$ cat src/rtl/pipe_pkg.sv
// Shared types and constants for the pipeline control slice.
package pipe_pkg;

    typedef enum logic [1:0] {
        RUN    = 2'd0,
        DRAIN  = 2'd1,
        VECTOR = 2'd2
    } state_t;

    localparam logic [3:0] REG_NONE     = 4'hF;
    localparam int         DRAIN_CYCLES = 2;
    // The accept cycle is the first flush cycle, so DRAIN covers the rest.
    localparam logic [1:0] DRAIN_LOAD   = 2'(DRAIN_CYCLES - 1);

    typedef struct packed {
        logic pc_write;
        logic if_id_write;
        logic flush_if;
        logic flush_id;
        logic pc_vec_sel;
        logic epc_capture;
        logic int_ack;
    } ctrl_t;

endpackage

$ cat src/rtl/hazard_detect.sv
// Combinational load-use compare between the EX load and the ID sources.
module hazard_detect
    import pipe_pkg::*;
(
    input  logic       ex_memread_i,
    input  logic [3:0] ex_regdst_i,
    input  logic [3:0] id_rs1_i,
    input  logic [3:0] id_rs2_i,
    output logic       load_use
);

    assign load_use = ex_memread_i && (ex_regdst_i != REG_NONE) &&
                      ((ex_regdst_i == id_rs1_i) || (ex_regdst_i == id_rs2_i));

endmodule

$ cat src/rtl/pipe_ctrl.sv
// Pipeline stall/flush control with a non-interruptible interrupt entry sequence.
module pipe_ctrl
    import pipe_pkg::*;
(
    input  logic       CLK,
    input  logic       RST,
    input  logic       ex_memread_i,
    input  logic [3:0] ex_regdst_i,
    input  logic [3:0] id_rs1_i,
    input  logic [3:0] id_rs2_i,
    input  logic       branch_taken_i,
    input  logic       mem_imem_req_i,
    input  logic       int_req_i,
    input  logic       int_en_i,
    output logic       pc_write_o,
    output logic       if_id_write_o,
    output logic       flush_if_o,
    output logic       flush_id_o,
    output logic       pc_vec_sel_o,
    output logic       epc_capture_o,
    output logic       int_ack_o
);

    state_t     state, state_nx;
    logic [1:0] cnt, cnt_nx;
    logic       pend, pend_nx;
    logic       load_use;
    logic       accept;
    ctrl_t      ctrl;

    hazard_detect u_hazard (
        .ex_memread_i (ex_memread_i),
        .ex_regdst_i  (ex_regdst_i),
        .id_rs1_i     (id_rs1_i),
        .id_rs2_i     (id_rs2_i),
        .load_use     (load_use)
    );

    assign accept = (state == RUN) && pend && int_en_i && !load_use &&
                    !branch_taken_i && !mem_imem_req_i;

    // A new request in the acknowledge cycle stays pending.
    assign pend_nx = int_req_i | (pend & ~ctrl.int_ack);

    always_ff @(posedge CLK or negedge RST) begin
        if (!RST) begin
            state <= RUN;
            cnt   <= 2'd0;
            pend  <= 1'b0;
        end else begin
            state <= state_nx;
            cnt   <= cnt_nx;
            pend  <= pend_nx;
        end
    end

    always_comb begin
        state_nx = state;
        cnt_nx   = cnt;
        case (state)
            RUN: begin
                if (accept) begin
                    state_nx = DRAIN;
                    cnt_nx   = DRAIN_LOAD;
                end
            end
            DRAIN: begin
                // Leave on the cycle the decrement brings the count to zero.
                cnt_nx = (cnt == 2'd0) ? 2'd0 : cnt - 2'd1;
                if (cnt <= 2'd1)
                    state_nx = VECTOR;
            end
            VECTOR:  state_nx = RUN;
            default: state_nx = RUN;
        endcase
    end

    always_comb begin
        ctrl = '0;
        if (!RST) begin
            ctrl.flush_if = 1'b1;
            ctrl.flush_id = 1'b1;
        end else begin
            case (state)
                RUN: begin
                    if (load_use) begin
                        ctrl.flush_id = 1'b1;
                    end else if (branch_taken_i) begin
                        ctrl.pc_write    = 1'b1;
                        ctrl.if_id_write = 1'b1;
                        ctrl.flush_if    = 1'b1;
                    end else if (mem_imem_req_i) begin
                        ctrl.if_id_write = 1'b1;
                        ctrl.flush_if    = 1'b1;
                    end else if (accept) begin
                        ctrl.epc_capture = 1'b1;
                        ctrl.flush_if    = 1'b1;
                        ctrl.flush_id    = 1'b1;
                    end else begin
                        ctrl.pc_write    = 1'b1;
                        ctrl.if_id_write = 1'b1;
                    end
                end
                DRAIN: begin
                    ctrl.flush_if = 1'b1;
                    ctrl.flush_id = 1'b1;
                end
                VECTOR: begin
                    ctrl.pc_vec_sel = 1'b1;
                    ctrl.pc_write   = 1'b1;
                    ctrl.int_ack    = 1'b1;
                    ctrl.flush_if   = 1'b1;
                end
                default: begin
                    ctrl.flush_if = 1'b1;
                    ctrl.flush_id = 1'b1;
                end
            endcase
        end
    end

    assign pc_write_o    = ctrl.pc_write;
    assign if_id_write_o = ctrl.if_id_write;
    assign flush_if_o    = ctrl.flush_if;
    assign flush_id_o    = ctrl.flush_id;
    assign pc_vec_sel_o  = ctrl.pc_vec_sel;
    assign epc_capture_o = ctrl.epc_capture;
    assign int_ack_o     = ctrl.int_ack;

endmodule

$ cat config.mk
export PLATFORM = ihp-sg13g2
export DESIGN_NAME = pipe_ctrl
export DESIGN_NICKNAME = d
export VERILOG_FILES = /design/src/rtl/pipe_pkg.sv /design/src/rtl/hazard_detect.sv /design/src/rtl/pipe_ctrl.sv
export SDC_FILE = /design/constraint.sdc
export NUM_CORES = 1
export LEC_CHECK = 0
export CAP_MARGIN = 20
export CORE_AREA = 18 18 81 84
export CTS_CLUSTER_DIAMETER = 30
export CTS_CLUSTER_SIZE = 4
export DETAILED_ROUTE_END_ITERATION = 10
export DIE_AREA = 0 0 99 102
export DONT_BUFFER_PORTS = 1
export GPL_TIMING_DRIVEN = 1
export HOLD_SLACK_MARGIN = 0.1
export PLACE_DENSITY = 0.3
export SYNTH_ARGS = -nofsm -noshare
export SYNTH_HDL_FRONTEND = slang
export SYNTH_HIERARCHICAL = 1
export SYNTH_SLANG_ARGS = --single-unit
$ cat constraint.sdc
create_clock -name CLK -period 1.4 [get_ports CLK]
set_input_delay 0.07 -clock CLK [delete_from_list [all_inputs] [get_ports CLK]]
set_output_delay 0.07 -clock CLK [all_outputs]
set_load 0.1 [all_outputs]
**Word-level counts from Yosys, hierarchy flattened**

Index checks and enable logic that the tools add are counted.

- Bits in registers: 5
- Bits in latches: 0
- RAM bits: 0
- ROM bits: 0
- Output and inout bits: 7
- Word-level logic and storage cells: 58
- Memories kept: 0

- Add/subtract/negate cells: 1
- $mul: 0
- Div/mod/pow operators: 0
- Order comparisons: 1
- Eq/ne operators: 7
- Shifts and indexed selects: 0
- Mux-type cells: 27
- Bitwise gates (word level): 3
- Reduce and logical (&&, ||, !) cells: 16

Operators with widths:

| kind | number |
|---|---|
| $mux 2 | 8 |
| $mux 1 | 12 |
| $mux 3 | 3 |
| $eq 4x4->1 | 2 |
| $pmux 2 s2 | 2 |
| $logic_and 1x1->1 | 7 |
| $logic_not 2->1 | 2 |
| $ne 2x2->1 const B | 2 |
| $ne 4x4->1 const B | 1 |
| $pmux 1 s2 | 2 |
| $reduce_and 2->1 | 2 |
| $logic_not 1->1 | 3 |
| $eq 2x1->1 const B | 1 |
| $eq 2x2->1 const B | 1 |
| $le 2x1->1 const B | 1 |
| $reduce_bool 2->1 | 1 |
| $sub 2x1->2 const B | 1 |
| $and 1x1->1 | 1 |
| $logic_or 1x1->1 | 1 |
| $not 1->1 | 1 |
| $or 1x1->1 | 1 |

**Depth between registers and ports, before layout**

Gate-level depths: netlist of the first run.

- Word-level depth: 16
- Mapped depth: 6

**Cells and area by module**

Netlist of the first run, hierarchy kept.

By module, submodules not included:

| module | times used | cells an instance | area an instance (um^2) |
|---|---|---|---|
| pipe_ctrl | 1 | 39 | 571.5 |
| hazard_detect | 1 | 13 | 165.1 |

**Least setup slack after synthesis of the first run**

Ideal clock, no wire load.

- Path type: input port to output port
- Start: input port ex_regdst_i[0]
- End: output port if_id_write_o
- Data arrival time: 1.864 ns
- Data required time: 1.330 ns
- Path slack: -0.534 ns
- Stages: 6
- Buffers on the path: 0
- Cell sequence: xnor2_1 nand4_1 a21oi_1 nor2b_2 and3_2 nor4_1

- Word-level cells in the longest chain between the ends: 13
- Elaborated cells on any way between the ends: 16

Ends and longest elaborated chain:

| element | line | text |
|---|---|---|
| start: declaration | pipe_ctrl.sv:8 | `input logic [3:0] ex_regdst_i,` |
| $ne 4x4->1 or $eq 4x4->1 (tied branches) | hazard_detect.sv:12, hazard_detect.sv:13 |  |
| $logic_and 1x1->1 or $logic_or 1x1->1 (tied branches) | hazard_detect.sv:12, hazard_detect.sv:13 |  |
| $logic_and 1x1->1 * | hazard_detect.sv:12 | `assign load_use = ex_memread_i && (ex_regdst_i != REG_NONE) &&` |
| named net load_use | pipe_ctrl.sv:27 | `logic load_use;` |
| $logic_not 1->1 | pipe_ctrl.sv:39 | `assign accept = (state == RUN) && pend && int_en_i && !load_use &&` |
| $logic_and 1x1->1 (2 in a row) | pipe_ctrl.sv:39 |  |
| $logic_and 1x1->1 | pipe_ctrl.sv:40 | `!branch_taken_i && !mem_imem_req_i;` |
| $mux 2 | pipe_ctrl.sv:95 | `end else if (accept) begin` |
| $mux 2 | pipe_ctrl.sv:92 | `end else if (mem_imem_req_i) begin` |
| $mux 3 | pipe_ctrl.sv:88 | `end else if (branch_taken_i) begin` |
| $mux 3 * | pipe_ctrl.sv:86 | `if (load_use) begin` |
| $mux 1 * | pipe_ctrl.sv:84 | `case (state)` |
| $mux 2 * | pipe_ctrl.sv:80 | `if (!RST) begin` |
| end: declaration | pipe_ctrl.sv:16 | `output logic if_id_write_o,` |

The timed path passes the listed nets; every way through them passes the cells marked *.

**Worst setup path in the final report of the first run**

- Start: input port ex_regdst_i[3]
- End: output port flush_if_o

- Word-level cells in the longest chain between the ends: 13
- Elaborated cells on any way between the ends: 16

Ends and longest elaborated chain:

| element | line | text |
|---|---|---|
| $ne 4x4->1 or $eq 4x4->1 (tied branches) | hazard_detect.sv:12, hazard_detect.sv:13 |  |
| $logic_and 1x1->1 or $logic_or 1x1->1 (tied branches) | hazard_detect.sv:12, hazard_detect.sv:13 |  |
| $logic_and 1x1->1 * | hazard_detect.sv:12 |  |
| named net load_use | pipe_ctrl.sv:27 |  |
| $logic_not 1->1 | pipe_ctrl.sv:39 |  |
| $logic_and 1x1->1 (2 in a row) | pipe_ctrl.sv:39 |  |
| $logic_and 1x1->1 | pipe_ctrl.sv:40 |  |
| $mux 2 | pipe_ctrl.sv:95 |  |
| $mux 2 | pipe_ctrl.sv:92 |  |
| $mux 3 | pipe_ctrl.sv:88 |  |
| $mux 3 * | pipe_ctrl.sv:86 |  |
| $mux 1 * | pipe_ctrl.sv:84 |  |
| $mux 2 * | pipe_ctrl.sv:80 |  |
| end: declaration | pipe_ctrl.sv:17 | `output logic flush_if_o,` |

Marked as above.

==> impl_results.html, run 1 <==
<table>
<tr><th>Metric</th><th>Value</th></tr>
<tr><th colspan="2">Clock tree</th></tr>
<tr><td>Num CTS Buffers</td><td>3</td></tr>
<tr><td>Max clock buf depth</td><td>2</td></tr>
<tr><td>Clock transition at the register clock pins on the worst setup and hold paths after CTS</td><td>0.04 ns</td></tr>
<tr><td>TritonCTS Sinks</td><td>5</td></tr>
<tr><td>PostCTS Resize Cnt</td><td>0</td></tr>
<tr><td>Insertion delay of the later-clocked pin in the worst-skew pair</td><td>0.14 ns</td></tr>
<tr><td>Root buffer selected by CTS</td><td>sg13g2_buf_2</td></tr>
<tr><td>H-tree depth reported by CTS</td><td>1</td></tr>
<tr><td>Clock tree from TritonCTS</td><td>done</td></tr>
<tr><th colspan="2">Drt</th></tr>
<tr><td>Amount of wire on Metal4 after detailed routing</td><td>0 µm</td></tr>
<tr><td>WL/cell</td><td>27.1 µm</td></tr>
<tr><td>Metal2 wire length</td><td>around 870 µm</td></tr>
<tr><td>Antenna Nets Post-Route</td><td>0</td></tr>
<tr><td>Wirelength, routed</td><td>1710 µm</td></tr>
<tr><td>Average vias per placed instance</td><td>5.84</td></tr>
<tr><td>Drc violations</td><td>0</td></tr>
<tr><td>TritonRoute pass-1 iters</td><td>4</td></tr>
<tr><td>Initial DRC count</td><td>11</td></tr>
<tr><td>Length of routed Metal3 wiring</td><td>840 µm</td></tr>
<tr><td>Overall via count from detail_route</td><td>368</td></tr>
<tr><th colspan="2">Timing</th></tr>
<tr><td>Number of failing setup endpoints in the final timing report</td><td>0</td></tr>
<tr><td>Number of max-fanout violations in the final report</td><td>0</td></tr>
<tr><td>Count of final hold-check violations</td><td>0</td></tr>
<tr><td>Slew at the pin closest to its max-slew limit</td><td>0.415 ns</td></tr>
<tr><td>Post-route worst hold slack</td><td>0.114 ns</td></tr>
<tr><td>Number of pins exceeding their max-slew limit in the final report</td><td>0</td></tr>
<tr><td>Ratio of final minimum period to clock period</td><td>0.770</td></tr>
<tr><td>Final critical-path required period</td><td>between 1 and 1.5 ns</td></tr>
<tr><td>F_max</td><td>928 MHz</td></tr>
<tr><td>Total Negative Setup Slacks</td><td>0 ns</td></tr>
<tr><td>Final worst clock skew</td><td>0.00263 ns</td></tr>
<tr><td>RSZ-0062 raised after global routing</td><td>no</td></tr>
<tr><td>Post-route worst setup slack</td><td>approximately 0.32 ns</td></tr>
<tr><td>Slew HR</td><td>0.835</td></tr>
<tr><th colspan="2">Die</th></tr>
<tr><td>Core area</td><td>~0.0040 mm²</td></tr>
<tr><td>Die outline area</td><td>0.0101 mm²</td></tr>
<tr><td>Number of ports placed on the die boundary</td><td>26</td></tr>
<tr><td>Die extent in x</td><td>99 µm</td></tr>
<tr><td>Height of the chip</td><td>102 µm</td></tr>
<tr><td>Initial Utilization</td><td>0.184</td></tr>
<tr><td>Tap cell count</td><td>0</td></tr>
<tr><td>Total number of placement rows</td><td>17</td></tr>
<tr><th colspan="2">Power and ir drop</th></tr>
<tr><td>Overall power after layout</td><td>between 0.4 and 0.5 mW</td></tr>
<tr><td>Cell Pwr Density</td><td>just under 500 mW/mm²</td></tr>
<tr><td>Total leakage power</td><td>197 nW</td></tr>
<tr><td>Worst-case vdd ir drop</td><td>~2.4 mV</td></tr>
<tr><th colspan="2">Synthesis</th></tr>
<tr><td>Distinct cells, synth</td><td>21</td></tr>
<tr><td>Fraction of post-synthesis cell area in the top cell type by area</td><td>0.333</td></tr>
<tr><td>Synthesized Nets</td><td>71</td></tr>
<tr><td>Ys Warns</td><td>4</td></tr>
<tr><td>Synth area leader</td><td>sg13g2_dfrbpq_1</td></tr>
<tr><td>Seq cells post-synth</td><td>5</td></tr>
<tr><td>Area of the mapped netlist</td><td>737 µm²</td></tr>
<tr><td>Synthesized instance count</td><td>52</td></tr>
<tr><td>Area contributors post-synth</td><td>sg13g2_dfrbpq_1 33%, sg13g2_xnor2_1 16%, sg13g2_o21ai_1 6.2%</td></tr>
<tr><td>Sequential element share of the synthesized area</td><td>0.333</td></tr>
<tr><td>Avg Inst Size Synth</td><td>14.2 µm²</td></tr>
<tr><td>Primary flip-flop cell chosen by synthesis mapping</td><td>sg13g2_dfrbpq_1</td></tr>
<tr><td>Dominant cell by count in the synthesized netlist</td><td>sg13g2_xnor2_1</td></tr>
<tr><td>Cell types with the highest counts after synthesis</td><td>8 x sg13g2_xnor2_1, 5 x sg13g2_dfrbpq_1, 5 x sg13g2_o21ai_1, 4 x sg13g2_nor2_1</td></tr>
<tr><th colspan="2">Worst hold path</th></tr>
<tr><td>Worst min-delay path category</td><td>in -&gt; reg</td></tr>
<tr><td>Worst Hold Path Cells</td><td>3</td></tr>
<tr><th colspan="2">Setup path</th></tr>
<tr><td>Type of element launching the critical path</td><td>input pin</td></tr>
<tr><td>Data arrival, critical path</td><td>~1.0 ns</td></tr>
<tr><td>Delay of the slowest cell on the worst path</td><td>0.40 ns</td></tr>
<tr><td>Max stage delay cell, worst path</td><td>sg13g2_or4_2</td></tr>
<tr><td>Path type of the worst setup path</td><td>in -&gt; out</td></tr>
<tr><td>Data required time at the worst endpoint</td><td>1.33 ns</td></tr>
<tr><td>Element type at the critical path end</td><td>output port</td></tr>
<tr><td>Worst path cell trace</td><td>xnor2_1 -&gt; nand4_1 -&gt; a21oi_2 -&gt; nor2b_2 -&gt; and2_1 -&gt; or4_2</td></tr>
<tr><td>Maximum fanout along the worst path</td><td>6</td></tr>
<tr><td>Worst R2R Path Depth</td><td>3</td></tr>
<tr><th colspan="2">Global routing</th></tr>
<tr><td>Pin count of the biggest net entering global routing</td><td>8</td></tr>
<tr><td>First-pass GRT wire length</td><td>2640 µm</td></tr>
<tr><td>Antenna violations before repair</td><td>0</td></tr>
<tr><td>Number of global-route vias before repair</td><td>411</td></tr>
<tr><td>Total Routing Usage GR</td><td>0.0253</td></tr>
<tr><td>Grt ovf</td><td>0</td></tr>
<tr><th colspan="2">Final layout</th></tr>
<tr><td>Diode insertion count for antenna repair</td><td>0</td></tr>
<tr><td>Nets</td><td>a little over 80</td></tr>
<tr><td>Multi-input gate area in the final layout</td><td>approximately 480 µm²</td></tr>
<tr><td>Number of inserted filler cells in the final layout</td><td>300</td></tr>
<tr><td>Final design instance area without fill</td><td>864 µm²</td></tr>
<tr><td>Layout Utilization</td><td>0.215</td></tr>
<tr><td>Share of post-route cells with drive strength above 1</td><td>0.238</td></tr>
<tr><td>Sequential standard cell area</td><td>245 µm²</td></tr>
<tr><td>Layout Area Growth over Synthesis</td><td>17.2%</td></tr>
<tr><td>Count of non-filler cells in the finished layout</td><td>63</td></tr>
<tr><th colspan="2">Placed design</th></tr>
<tr><td>Worst Setup Slack post-DPL</td><td>between 0.3 and 0.4 ns</td></tr>
<tr><td>Area after DPL</td><td>between 700 and 800 µm²</td></tr>
<tr><td>Buffers added on ports</td><td>0</td></tr>
<tr><td>Final HPWL DP</td><td>1430 µm</td></tr>
<tr><td># placed instances</td><td>57</td></tr>
<tr><td>Final GP Congestion</td><td>0.553</td></tr>
<tr><th colspan="2">Run status</th></tr>
<tr><td>Run status</td><td>complete, no violations</td></tr>
<tr><th colspan="2">Run</th></tr>
<tr><td>Max-capacitance violation count</td><td>0</td></tr>
</table>
[logic make-up (layout without fill, tap and decap cells)]
group	count (synthesis)	count (layout)	share of synthesized area
and+or+nand+nor	28	28	0.387
buffers and inverters	4	15	0.0320
DFF	5	5	0.333
AOI/OAI and AO/OA	7	7	0.0911
xor gates and xnor gates	8	8	0.158
[layer usage]
layer,vias up,global-route usage,share of wire
Metal1,202,-,-
Metal2,166,0.0588,0.51
Metal3,0,0.0438,0.49
Metal4,0,0,0
Metal5,-,0,0
[layout by cell type, fill, tap and decap left out]
master	instances
sg13g2_or3_1	1
sg13g2_dlygate4sd3_1	2
sg13g2_and2_1	3
sg13g2_or4_2	1
sg13g2_buf_1	1
sg13g2_nand4_1	3
sg13g2_buf_2	8
sg13g2_xnor2_1	8
sg13g2_a21o_1	1
sg13g2_inv_1	4
sg13g2_o21ai_1	5
sg13g2_nor2b_2	2
sg13g2_nand2_1	1
sg13g2_nand2b_1	3
sg13g2_a21oi_2	1
sg13g2_nand3b_1	1
sg13g2_and3_2	1
sg13g2_nor3_2	1
sg13g2_nor4_2	1
sg13g2_nor2b_1	3
sg13g2_nand3_1	3
sg13g2_dfrbpq_1	5
sg13g2_nor2_1	4
[power breakdown]
part	switching (mW)	internal [mW]
combinational	0.0783	0.0432
sequential	0.0117	0.215
clock	0.0362	0.0441
[cell type report]
class | count | share of cell area
inverter | 3 | 0.0189
clock inverter | 1 | 0.00630
clock buffer | 3 | 0.0315
timing repair buffer | 8 | 0.0987
multi-input combinational | 43 | 0.561
sequential | 5 | 0.284
[flip-flops by register name, indices dropped and copies added (netlist names)]
register,flops
state,2
cnt,2
pend,1
[path summary, 6_finish.rpt]
| kind | from | endpoint | slack, ns |
|---|---|---|---|
| max in group asynchronous | RST | pend | 0.86 |
| min | branch_taken_i | cnt[0] | 0.11 |
| max reg2reg | state[1] | state[0] | 0.65 |
| min reg2reg | cnt[1] | state[1] | 0.28 |
| min in group asynchronous | RST | state[0] | 0.52 |
| max | ex_regdst_i[3] | flush_if_o | 0.32 |
[timing repair]
action | in CTS | in global routing
setup buffers | 0 | 0
hold buffers | 2 | 0
endpoints found under the hold margin | 6 | 0
[worst max-delay path: cells and delay by family]
kind,cells,cell delay (ns)
xor+xnor,1,0.07
compound gates,1,0.16
simple gates,4,0.71
No activity file was read; power rests on OpenSTA's default activity.
==> run 2, diff against run 1 <==
clock period = 1.1 ns   (was 1.4 ns; I/O delays follow)
==> run 2 against run 1 <==
- cell area increased by 11%
- sequential cell count unchanged
- sequential share of layout area down 2.8 points
- sequential power grew 27%
- hold slack worse by 0.012 ns
- clock power up 27%
- count of clock-buffer cells in the layout unchanged
- final cell count increased by 4.8%
- total power grew 33%
- critical endpoint is now epc_capture_o
==> impl_results.html, run 2 (synthesis results as in run 1) <==
<table>
<tr><th>Metric</th><th>Value</th></tr>
<tr><th colspan="2">Setup path</th></tr>
<tr><td>Internal reg-to-reg setup slack</td><td>0.34 ns (-0.31 ns)</td></tr>
<tr><td>Path type of the worst setup path</td><td>in -&gt; out</td></tr>
<tr><td>Data arrival, critical path</td><td>0.96 ns (-0.05 ns)</td></tr>
<tr><td>Worst R2R Path Depth</td><td>3 (unchanged)</td></tr>
<tr><td>Capturing point of the worst reg2reg path</td><td>state[0]</td></tr>
<tr><td>Type of element launching the critical path</td><td>input pin</td></tr>
<tr><td>Data required time at the worst endpoint</td><td>1.04 ns (-0.29 ns)</td></tr>
<tr><td>Timing endpoint of the critical path</td><td>epc_capture_o</td></tr>
<tr><td>Maximum fanout along the worst path</td><td>4 (-2)</td></tr>
<tr><td>CP Launch Point</td><td>branch_taken_i</td></tr>
<tr><td>Element type at the critical path end</td><td>output port</td></tr>
<tr><td>Beginning of the worst register-to-register path</td><td>state[1]</td></tr>
<tr><th colspan="2">Timing</th></tr>
<tr><td>F_max</td><td>around 990 MHz</td></tr>
<tr><td>Final worst clock skew</td><td>0.00397 ns (+0.00134 ns)</td></tr>
<tr><td>Total Negative Setup Slacks</td><td>0 ns (unchanged)</td></tr>
<tr><td>Slew HR</td><td>0.910 (+0.0757)</td></tr>
<tr><td>Count of final hold-check violations</td><td>0 (unchanged)</td></tr>
<tr><td>Slew at the pin closest to its max-slew limit</td><td>0.225 ns (-0.190 ns)</td></tr>
<tr><td>Number of pins exceeding their max-slew limit in the final report</td><td>0 (unchanged)</td></tr>
<tr><td>Number of max-fanout violations in the final report</td><td>0 (unchanged)</td></tr>
<tr><td>Final critical-path required period</td><td>1.01 ns</td></tr>
<tr><td>Ratio of final minimum period to clock period</td><td>0.922</td></tr>
<tr><td>RSZ-0062 raised after global routing</td><td>no</td></tr>
<tr><td>Post-route worst hold slack</td><td>0.102 ns (-0.0123 ns)</td></tr>
<tr><td>Number of failing setup endpoints in the final timing report</td><td>0 (unchanged)</td></tr>
<tr><th colspan="2">Die</th></tr>
<tr><td>Number of ports placed on the die boundary</td><td>26 (unchanged)</td></tr>
<tr><td>Height of the chip</td><td>102 µm (unchanged)</td></tr>
<tr><td>Die extent in x</td><td>99 µm (unchanged)</td></tr>
<tr><td>Core area</td><td>0.00401 mm² (unchanged)</td></tr>
<tr><td>Initial Utilization</td><td>0.184 (unchanged)</td></tr>
<tr><td>Tap cell count</td><td>0 (unchanged)</td></tr>
<tr><td>Die outline area</td><td>0.0101 mm² (unchanged)</td></tr>
<tr><td>Total number of placement rows</td><td>17 (unchanged)</td></tr>
<tr><th colspan="2">Final layout</th></tr>
<tr><td>Diode insertion count for antenna repair</td><td>0 (unchanged)</td></tr>
<tr><td>Registers with the highest flip-flop counts</td><td>cnt (2), state (2), pend (1)</td></tr>
<tr><td>Share of post-route cells with drive strength above 1</td><td>0.242 (+0.00433)</td></tr>
<tr><td>Layout Area Growth over Synthesis</td><td>30.3%</td></tr>
<tr><td>Final design instance area without fill</td><td>960 µm² (+11%)</td></tr>
<tr><td>Most frequent standard cell in the layout excluding fill and tap cells</td><td>sg13g2_xnor2_1</td></tr>
<tr><td>Nets</td><td>86 (+3.6%)</td></tr>
<tr><td>Number of inserted filler cells in the final layout</td><td>289 (-3.7%)</td></tr>
<tr><td>Commonest cells after routing, fill and taps aside</td><td>8 x sg13g2_xnor2_1, 5 x sg13g2_o21ai_1, 5 x sg13g2_dfrbpq_1</td></tr>
<tr><td>Count of non-filler cells in the finished layout</td><td>66 (+4.8%)</td></tr>
<tr><th colspan="2">Clock tree</th></tr>
<tr><td>Root buffer selected by CTS</td><td>sg13g2_buf_2</td></tr>
<tr><td>Max clock buf depth</td><td>2 (unchanged)</td></tr>
<tr><td>H-tree depth reported by CTS</td><td>1 (unchanged)</td></tr>
<tr><td>Insertion delay of the later-clocked pin in the worst-skew pair</td><td>0.14 ns (about the same)</td></tr>
<tr><td>Number of buffers inserted by post-CTS setup repair</td><td>0 (unchanged)</td></tr>
<tr><td>Clock transition at the register clock pins on the worst setup and hold paths after CTS</td><td>0.04 ns (about the same)</td></tr>
<tr><td>TritonCTS Sinks</td><td>5 (unchanged)</td></tr>
<tr><td>Clock tree from TritonCTS</td><td>done</td></tr>
<tr><td>PostCTS Resize Cnt</td><td>0 (unchanged)</td></tr>
<tr><td>Num CTS Buffers</td><td>3 (unchanged)</td></tr>
<tr><th colspan="2">Drt</th></tr>
<tr><td>TritonRoute pass-1 iters</td><td>3 (-1)</td></tr>
<tr><td>Overall via count from detail_route</td><td>378 (+2.7%)</td></tr>
<tr><td>WL/cell</td><td>27.6 µm (+2.0%)</td></tr>
<tr><td>Antenna Nets Post-Route</td><td>0 (unchanged)</td></tr>
<tr><td>Length of routed Metal3 wiring</td><td>850 µm (+1.2%)</td></tr>
<tr><td>Wirelength, routed</td><td>1820 µm (+6.9%)</td></tr>
<tr><td>Average vias per placed instance</td><td>5.73 (-2.0%)</td></tr>
<tr><td>Metal2 wire length</td><td>974 µm (+12%)</td></tr>
<tr><td>Initial DRC count</td><td>4 (-7)</td></tr>
<tr><td>Amount of wire on Metal4 after detailed routing</td><td>0 µm (unchanged)</td></tr>
<tr><td>Drc violations</td><td>0 (unchanged)</td></tr>
<tr><th colspan="2">Global routing</th></tr>
<tr><td>First-pass GRT wire length</td><td>2740 µm (+3.8%)</td></tr>
<tr><td>Pin count of the biggest net entering global routing</td><td>7 (-1)</td></tr>
<tr><td>Total Routing Usage GR</td><td>0.0268 (+0.00146)</td></tr>
<tr><td>Antenna violations before repair</td><td>0 (unchanged)</td></tr>
<tr><td>Number of global-route vias before repair</td><td>419 (+1.9%)</td></tr>
<tr><td>Grt ovf</td><td>0 (unchanged)</td></tr>
<tr><th colspan="2">Placed design</th></tr>
<tr><td># placed instances</td><td>59 (+3.5%)</td></tr>
<tr><td>Final HPWL DP</td><td>1470 µm (+3.1%)</td></tr>
<tr><td>Buffers added on ports</td><td>0 (unchanged)</td></tr>
<tr><td>Area after DPL</td><td>878 µm² (+10%)</td></tr>
<tr><td>Final GP Congestion</td><td>0.535 (-3.3%)</td></tr>
<tr><th colspan="2">Power and ir drop</th></tr>
<tr><td>Cell Pwr Density</td><td>593 mW/mm² (+20%)</td></tr>
<tr><td>Worst-case vdd ir drop</td><td>1.13 mV (-52%)</td></tr>
<tr><td>Total leakage power</td><td>194 nW (-1.5%)</td></tr>
<tr><th colspan="2">Run</th></tr>
<tr><td>Max-capacitance violation count</td><td>0 (unchanged)</td></tr>
<tr><th colspan="2">Worst hold path</th></tr>
<tr><td>Worst min-delay path category</td><td>in -&gt; reg</td></tr>
<tr><th colspan="2">Run status</th></tr>
<tr><td>Run status</td><td>complete, no violations</td></tr>
</table>
==> run 2: cell count changes in the layout (fill, tap and decap cells not counted) <==
cell	previous run	this run
sg13g2_dlygate4sd3_1	2	3
sg13g2_buf_4	0	1
sg13g2_buf_2	8	4
sg13g2_buf_8	0	4
sg13g2_buf_1	1	2
==> run 2: per-layer routing <==
metal,GRT usage,vias up,share of wire
Metal5,0,-,0
Metal4,0,0,0
Metal3,0.0424,0,0.47
Metal2,0.0672,170,0.53
Metal1,-,208,-
==> run 2: area by class of cell <==
class / instances / area [µm²] / share of cell area
multi-input cells: 43 / 484 / 0.505
flip-flops and latches: 5 / 245 / 0.255
repair buffers: 11 / 181 / 0.189
clock buffers: 3 / 27.2 / 0.0284
inverters: 3 / 16.3 / 0.0170
clock inverters: 1 / 5.44 / 0.00567
==> run 2: worst min-delay path by stage <==
stage / end / depth (start not counted) / from
floorplan: cnt[0] / 0 / RST
global route: cnt[0] / 3 / mem_imem_req_i
global placement: state[0] / 0 / RST
detailed placement: state[1] / 0 / RST
finish: cnt[0] / 3 / mem_imem_req_i
CTS: cnt[0] / 3 / mem_imem_req_i
==> run 2: power by group <==
part           internal, mW  switching [mW]
Combinational        0.0755           0.106
Sequential            0.273          0.0129
Clock                0.0561          0.0454
==> run 2: critical path: stages <==
cell and delay, ns:
sg13g2_dlygate4sd3_1 0.38, sg13g2_nor3_2 0.10, sg13g2_and3_2 0.20, sg13g2_and2_1 0.12, sg13g2_buf_8 0.11
==> run 2: repair_timing <==
action                                  CTS  global route
hold endpoints to repair                  7             0
hold buffers                              3             0
endpoints found under the setup margin    0             0
==> run 2: per-stage QoR <==
| stage | util | total power [mW] | worst slack (ns) |
|---|---|---|---|
| after floorplan | - | 0.414 | -0.248 |
| after global placement | 0.219 | 0.463 | 0.139 |
| after detailed placement | 0.219 | 0.462 | 0.109 |
| after CTS | 0.239 | 0.574 | 0.0931 |
| after global routing | 0.239 | 0.599 | 0.0292 |
| final | 0.239 | 0.569 | 0.0857 |
==> run 3, diff against run 2 <==
ABC_CLOCK_PERIOD_IN_PS = 1100   (was default)
SETUP_SLACK_MARGIN = 0.5   (was default)
==> run 3 against run 2 <==
- non-clock buffer count grew 9
- routed wire length grew 0.33%
- cell area grew 15%
- die area is the same
- sequential share of layout area shrank 2.9 points
- count of clock-buffer cells in the layout is the same
- setup slack gained 0.053 ns
- final cell count grew 14%
==> impl_results.html, run 3 (synthesis results as in run 1) <==
<table>
<tr><th>Metric</th><th>Value</th></tr>
<tr><th colspan="2">Drt</th></tr>
<tr><td>Antenna Nets Post-Route</td><td>0 (unchanged)</td></tr>
<tr><td>Amount of wire on Metal4 after detailed routing</td><td>0 µm (unchanged)</td></tr>
<tr><td>Initial DRC count</td><td>12 (+8)</td></tr>
<tr><td>Length of routed Metal3 wiring</td><td>790 µm (-7.1%)</td></tr>
<tr><td>TritonRoute pass-1 iters</td><td>3 (unchanged)</td></tr>
<tr><td>WL/cell</td><td>24.4 µm (-12%)</td></tr>
<tr><td>Overall via count from detail_route</td><td>395 (+4.5%)</td></tr>
<tr><td>Metal2 wire length</td><td>1040 µm (+6.8%)</td></tr>
<tr><td>Drc violations</td><td>0 (unchanged)</td></tr>
<tr><td>Wirelength, routed</td><td>1830 µm (+0.33%)</td></tr>
<tr><td>Average vias per placed instance</td><td>5.27 (-8.0%)</td></tr>
<tr><th colspan="2">Power and ir drop</th></tr>
<tr><td>Internal power component</td><td>0.426 mW (+5.1%)</td></tr>
<tr><td>Switching share of power</td><td>0.283 (-0.00599)</td></tr>
<tr><td>Overall power after layout</td><td>0.593 mW (+4.3%)</td></tr>
<tr><td>Total leakage power</td><td>189 nW (-2.9%)</td></tr>
<tr><td>Reported net switching power</td><td>0.168 mW (+2.1%)</td></tr>
<tr><td>Relative contribution of the clock network to total power</td><td>0.170 (-0.009)</td></tr>
<tr><td>Register share of total power</td><td>0.484 (-0.019)</td></tr>
<tr><td>Combinational power share</td><td>0.346 (+0.027)</td></tr>
<tr><td>Worst-case vdd ir drop</td><td>4.96 mV (+340%)</td></tr>
<tr><td>Cell Pwr Density</td><td>539 mW/mm² (-9.1%)</td></tr>
<tr><th colspan="2">Worst hold path</th></tr>
<tr><td>End point of the worst hold path</td><td>cnt[0]</td></tr>
<tr><td>Worst Hold Path Cells</td><td>3 (unchanged)</td></tr>
<tr><td>Startpoint of the tightest hold check path</td><td>branch_taken_i</td></tr>
<tr><td>Worst min-delay path category</td><td>in -&gt; reg</td></tr>
<tr><th colspan="2">Final layout</th></tr>
<tr><td>Commonest cells after routing, fill and taps aside</td><td>8 x sg13g2_buf_1, 8 x sg13g2_xnor2_1, 6 x sg13g2_buf_2, 6 x sg13g2_buf_8, 5 x sg13g2_o21ai_1</td></tr>
<tr><td>Layout Area Growth over Synthesis</td><td>49.5%</td></tr>
<tr><td>Diode insertion count for antenna repair</td><td>0 (unchanged)</td></tr>
<tr><td>Registers with the highest flip-flop counts</td><td>cnt (2), state (2), pend (1)</td></tr>
<tr><td>Share of post-route cells with drive strength above 1</td><td>0.360 (+0.118)</td></tr>
<tr><td>Nets</td><td>95 (+10%)</td></tr>
<tr><th colspan="2">Setup path</th></tr>
<tr><td>Maximum fanout along the worst path</td><td>4 (unchanged)</td></tr>
<tr><td>Data arrival, critical path</td><td>0.91 ns (-0.05 ns)</td></tr>
<tr><td>Worst R2R Path Depth</td><td>5 (+2)</td></tr>
<tr><td>Top Family by Delay on Critical Path</td><td>simple AND/OR/NAND/NOR gates</td></tr>
<tr><td>Worst path cell trace</td><td>nand2b_1 -&gt; or3_1 -&gt; o21ai_1 -&gt; buf_8</td></tr>
<tr><td>Data required time at the worst endpoint</td><td>1.04 ns (about the same)</td></tr>
<tr><td>Internal reg-to-reg setup slack</td><td>0.36 ns (+0.02 ns)</td></tr>
<tr><td>Capturing point of the worst reg2reg path</td><td>pend</td></tr>
<tr><td>Path type of the worst setup path</td><td>reg -&gt; out</td></tr>
<tr><td>Combined buffer and inverter count along the critical path</td><td>1 (-1)</td></tr>
<tr><td>Type of element launching the critical path</td><td>flip-flop</td></tr>
<tr><td>Beginning of the worst register-to-register path</td><td>state[0]</td></tr>
<tr><td>Max stage delay cell, worst path</td><td>sg13g2_dfrbpq_2</td></tr>
<tr><td>Delay of the slowest cell on the worst path</td><td>0.21 ns (-0.17 ns)</td></tr>
<tr><td>Element type at the critical path end</td><td>output port</td></tr>
<tr><th colspan="2">Placed design</th></tr>
<tr><td>Worst Setup Slack post-DPL</td><td>0.136 ns (+0.0274 ns)</td></tr>
<tr><td>Final GP Congestion</td><td>0.547 (+2.3%)</td></tr>
<tr><td>Buffers added on ports</td><td>0 (unchanged)</td></tr>
<tr><td>Final HPWL DP</td><td>1480 µm (+0.90%)</td></tr>
<tr><th colspan="2">Clock tree</th></tr>
<tr><td>H-tree depth reported by CTS</td><td>1 (unchanged)</td></tr>
<tr><td>Root buffer selected by CTS</td><td>sg13g2_buf_2</td></tr>
<tr><td>Clock transition at the register clock pins on the worst setup and hold paths after CTS</td><td>0.04 ns (about the same)</td></tr>
<tr><td>Insertion delay of the later-clocked pin in the worst-skew pair</td><td>0.14 ns (about the same)</td></tr>
<tr><td>Max clock buf depth</td><td>2 (unchanged)</td></tr>
<tr><td>TritonCTS Sinks</td><td>5 (unchanged)</td></tr>
<tr><td>Num CTS Buffers</td><td>3 (unchanged)</td></tr>
<tr><td>Clock tree from TritonCTS</td><td>done</td></tr>
<tr><th colspan="2">Die</th></tr>
<tr><td>Total number of placement rows</td><td>17 (unchanged)</td></tr>
<tr><td>Number of ports placed on the die boundary</td><td>26 (unchanged)</td></tr>
<tr><td>Height of the chip</td><td>102 µm (unchanged)</td></tr>
<tr><td>Die extent in x</td><td>99 µm (unchanged)</td></tr>
<tr><td>Die outline area</td><td>0.0101 mm² (unchanged)</td></tr>
<tr><td>Core area</td><td>0.00401 mm² (unchanged)</td></tr>
<tr><td>Tap cell count</td><td>0 (unchanged)</td></tr>
<tr><td>Initial Utilization</td><td>0.184 (unchanged)</td></tr>
<tr><th colspan="2">Timing</th></tr>
<tr><td>Number of failing setup endpoints in the final timing report</td><td>0 (unchanged)</td></tr>
<tr><td>Final worst clock skew</td><td>0.00258 ns (-0.00139 ns)</td></tr>
<tr><td>Ratio of final minimum period to clock period</td><td>0.874 (-0.0485)</td></tr>
<tr><td>Count of final hold-check violations</td><td>0 (unchanged)</td></tr>
<tr><td>Post-route worst hold slack</td><td>0.108 ns (+0.00598 ns)</td></tr>
<tr><td>RSZ-0062 raised after global routing</td><td>yes</td></tr>
<tr><td>Slew at the pin closest to its max-slew limit</td><td>0.216 ns (-0.00846 ns)</td></tr>
<tr><td>Number of max-fanout violations in the final report</td><td>0 (unchanged)</td></tr>
<tr><td>F_max</td><td>1040 MHz (+5.6%)</td></tr>
<tr><td>Slew HR</td><td>0.914 (+0.00337)</td></tr>
<tr><td>Final critical-path required period</td><td>0.961 ns (-0.0534 ns)</td></tr>
<tr><td>Number of pins exceeding their max-slew limit in the final report</td><td>0 (unchanged)</td></tr>
<tr><td>Post-route worst setup slack</td><td>0.139 ns (+0.0534 ns)</td></tr>
<tr><th colspan="2">Global routing</th></tr>
<tr><td>Antenna violations before repair</td><td>0 (unchanged)</td></tr>
<tr><td>Number of global-route vias before repair</td><td>433 (+3.3%)</td></tr>
<tr><td>Pin count of the biggest net entering global routing</td><td>6 (-1)</td></tr>
<tr><td>Total Routing Usage GR</td><td>0.0273 (+0.000521)</td></tr>
<tr><td>Grt ovf</td><td>0 (unchanged)</td></tr>
<tr><td>First-pass GRT wire length</td><td>2890 µm (+5.5%)</td></tr>
<tr><th colspan="2">Run status</th></tr>
<tr><td>Run status</td><td>complete, no violations</td></tr>
<tr><th colspan="2">Run</th></tr>
<tr><td>Max-capacitance violation count</td><td>0 (unchanged)</td></tr>
</table>
==> run 3: worst max path at each step <==
stage | slack (ns) | end | startpoint | cells after the start
detailed placement | 0.14 | pc_write_o | ex_regdst_i[0] | 8
floorplan | -0.25 | pc_write_o | ex_regdst_i[0] | 6
global route | 0.07 | flush_if_o | ex_regdst_i[1] | 7
global placement | 0.15 | pc_write_o | ex_regdst_i[0] | 8
finish | 0.14 | pc_write_o | state[0] | 4
CTS | 0.15 | pc_write_o | state[0] | 4
==> run 3: timing repair <==
item | in CTS | in global routing
endpoints found under the hold margin | 6 | 0
setup buffers | 8 | 3
pin swaps | 7 | 5
hold buffers | 2 | 0
resized for setup | 8 | 5
endpoints found under the setup margin | 12 | 12
==> run 3: per-stage QoR <==
stage	util	setup TNS, ns	instance area (µm²)	instances
after CTS	0.263	0	1060	72
after detailed placement	0.216	0	865	58
after global placement	0.216	0	865	58
after floorplan	-	-0.562	802	52
final	0.275	0	1100	75
after global routing	0.275	0	1100	75
==> run 3: layout make-up <==
| class | count | area [µm²] |
|---|---|---|
| fill | 285 | 2910 |
| multi-input combinational | 43 | 499 |
| timing repair buffer | 20 | 305 |
| sequential | 5 | 249 |
| clock buffer | 3 | 27.2 |
| inverter | 3 | 16.3 |
| clock inverter | 1 | 5.44 |
==> run 3: tightest hold or removal path, delay by kind of cell <==
| kind | cells | cell delay [ns] |
|---|---|---|
| AND/OR/NAND/NOR | 3 | 0.15 |
==> run 3: routing by layer <==
| layer | vias to the layer above | GRT usage | share of wire |
|---|---|---|---|
| Metal5 | - | 0 | 0 |
| Metal1 | 226 | - | - |
| Metal4 | 0 | 0 | 0 |
| Metal3 | 0 | 0.0442 | 0.43 |
| Metal2 | 169 | 0.0672 | 0.57 |
==> run 3: power by group through the flow <==
stage                     clock network, mW  registers, mW  logic [mW]
after floorplan                           0          0.288       0.134
after global placement                    0          0.291       0.172
after detailed placement                  0          0.290       0.172
after CTS                             0.107          0.286       0.202
after global routing                  0.118          0.289       0.220
final                                 0.101          0.287       0.206
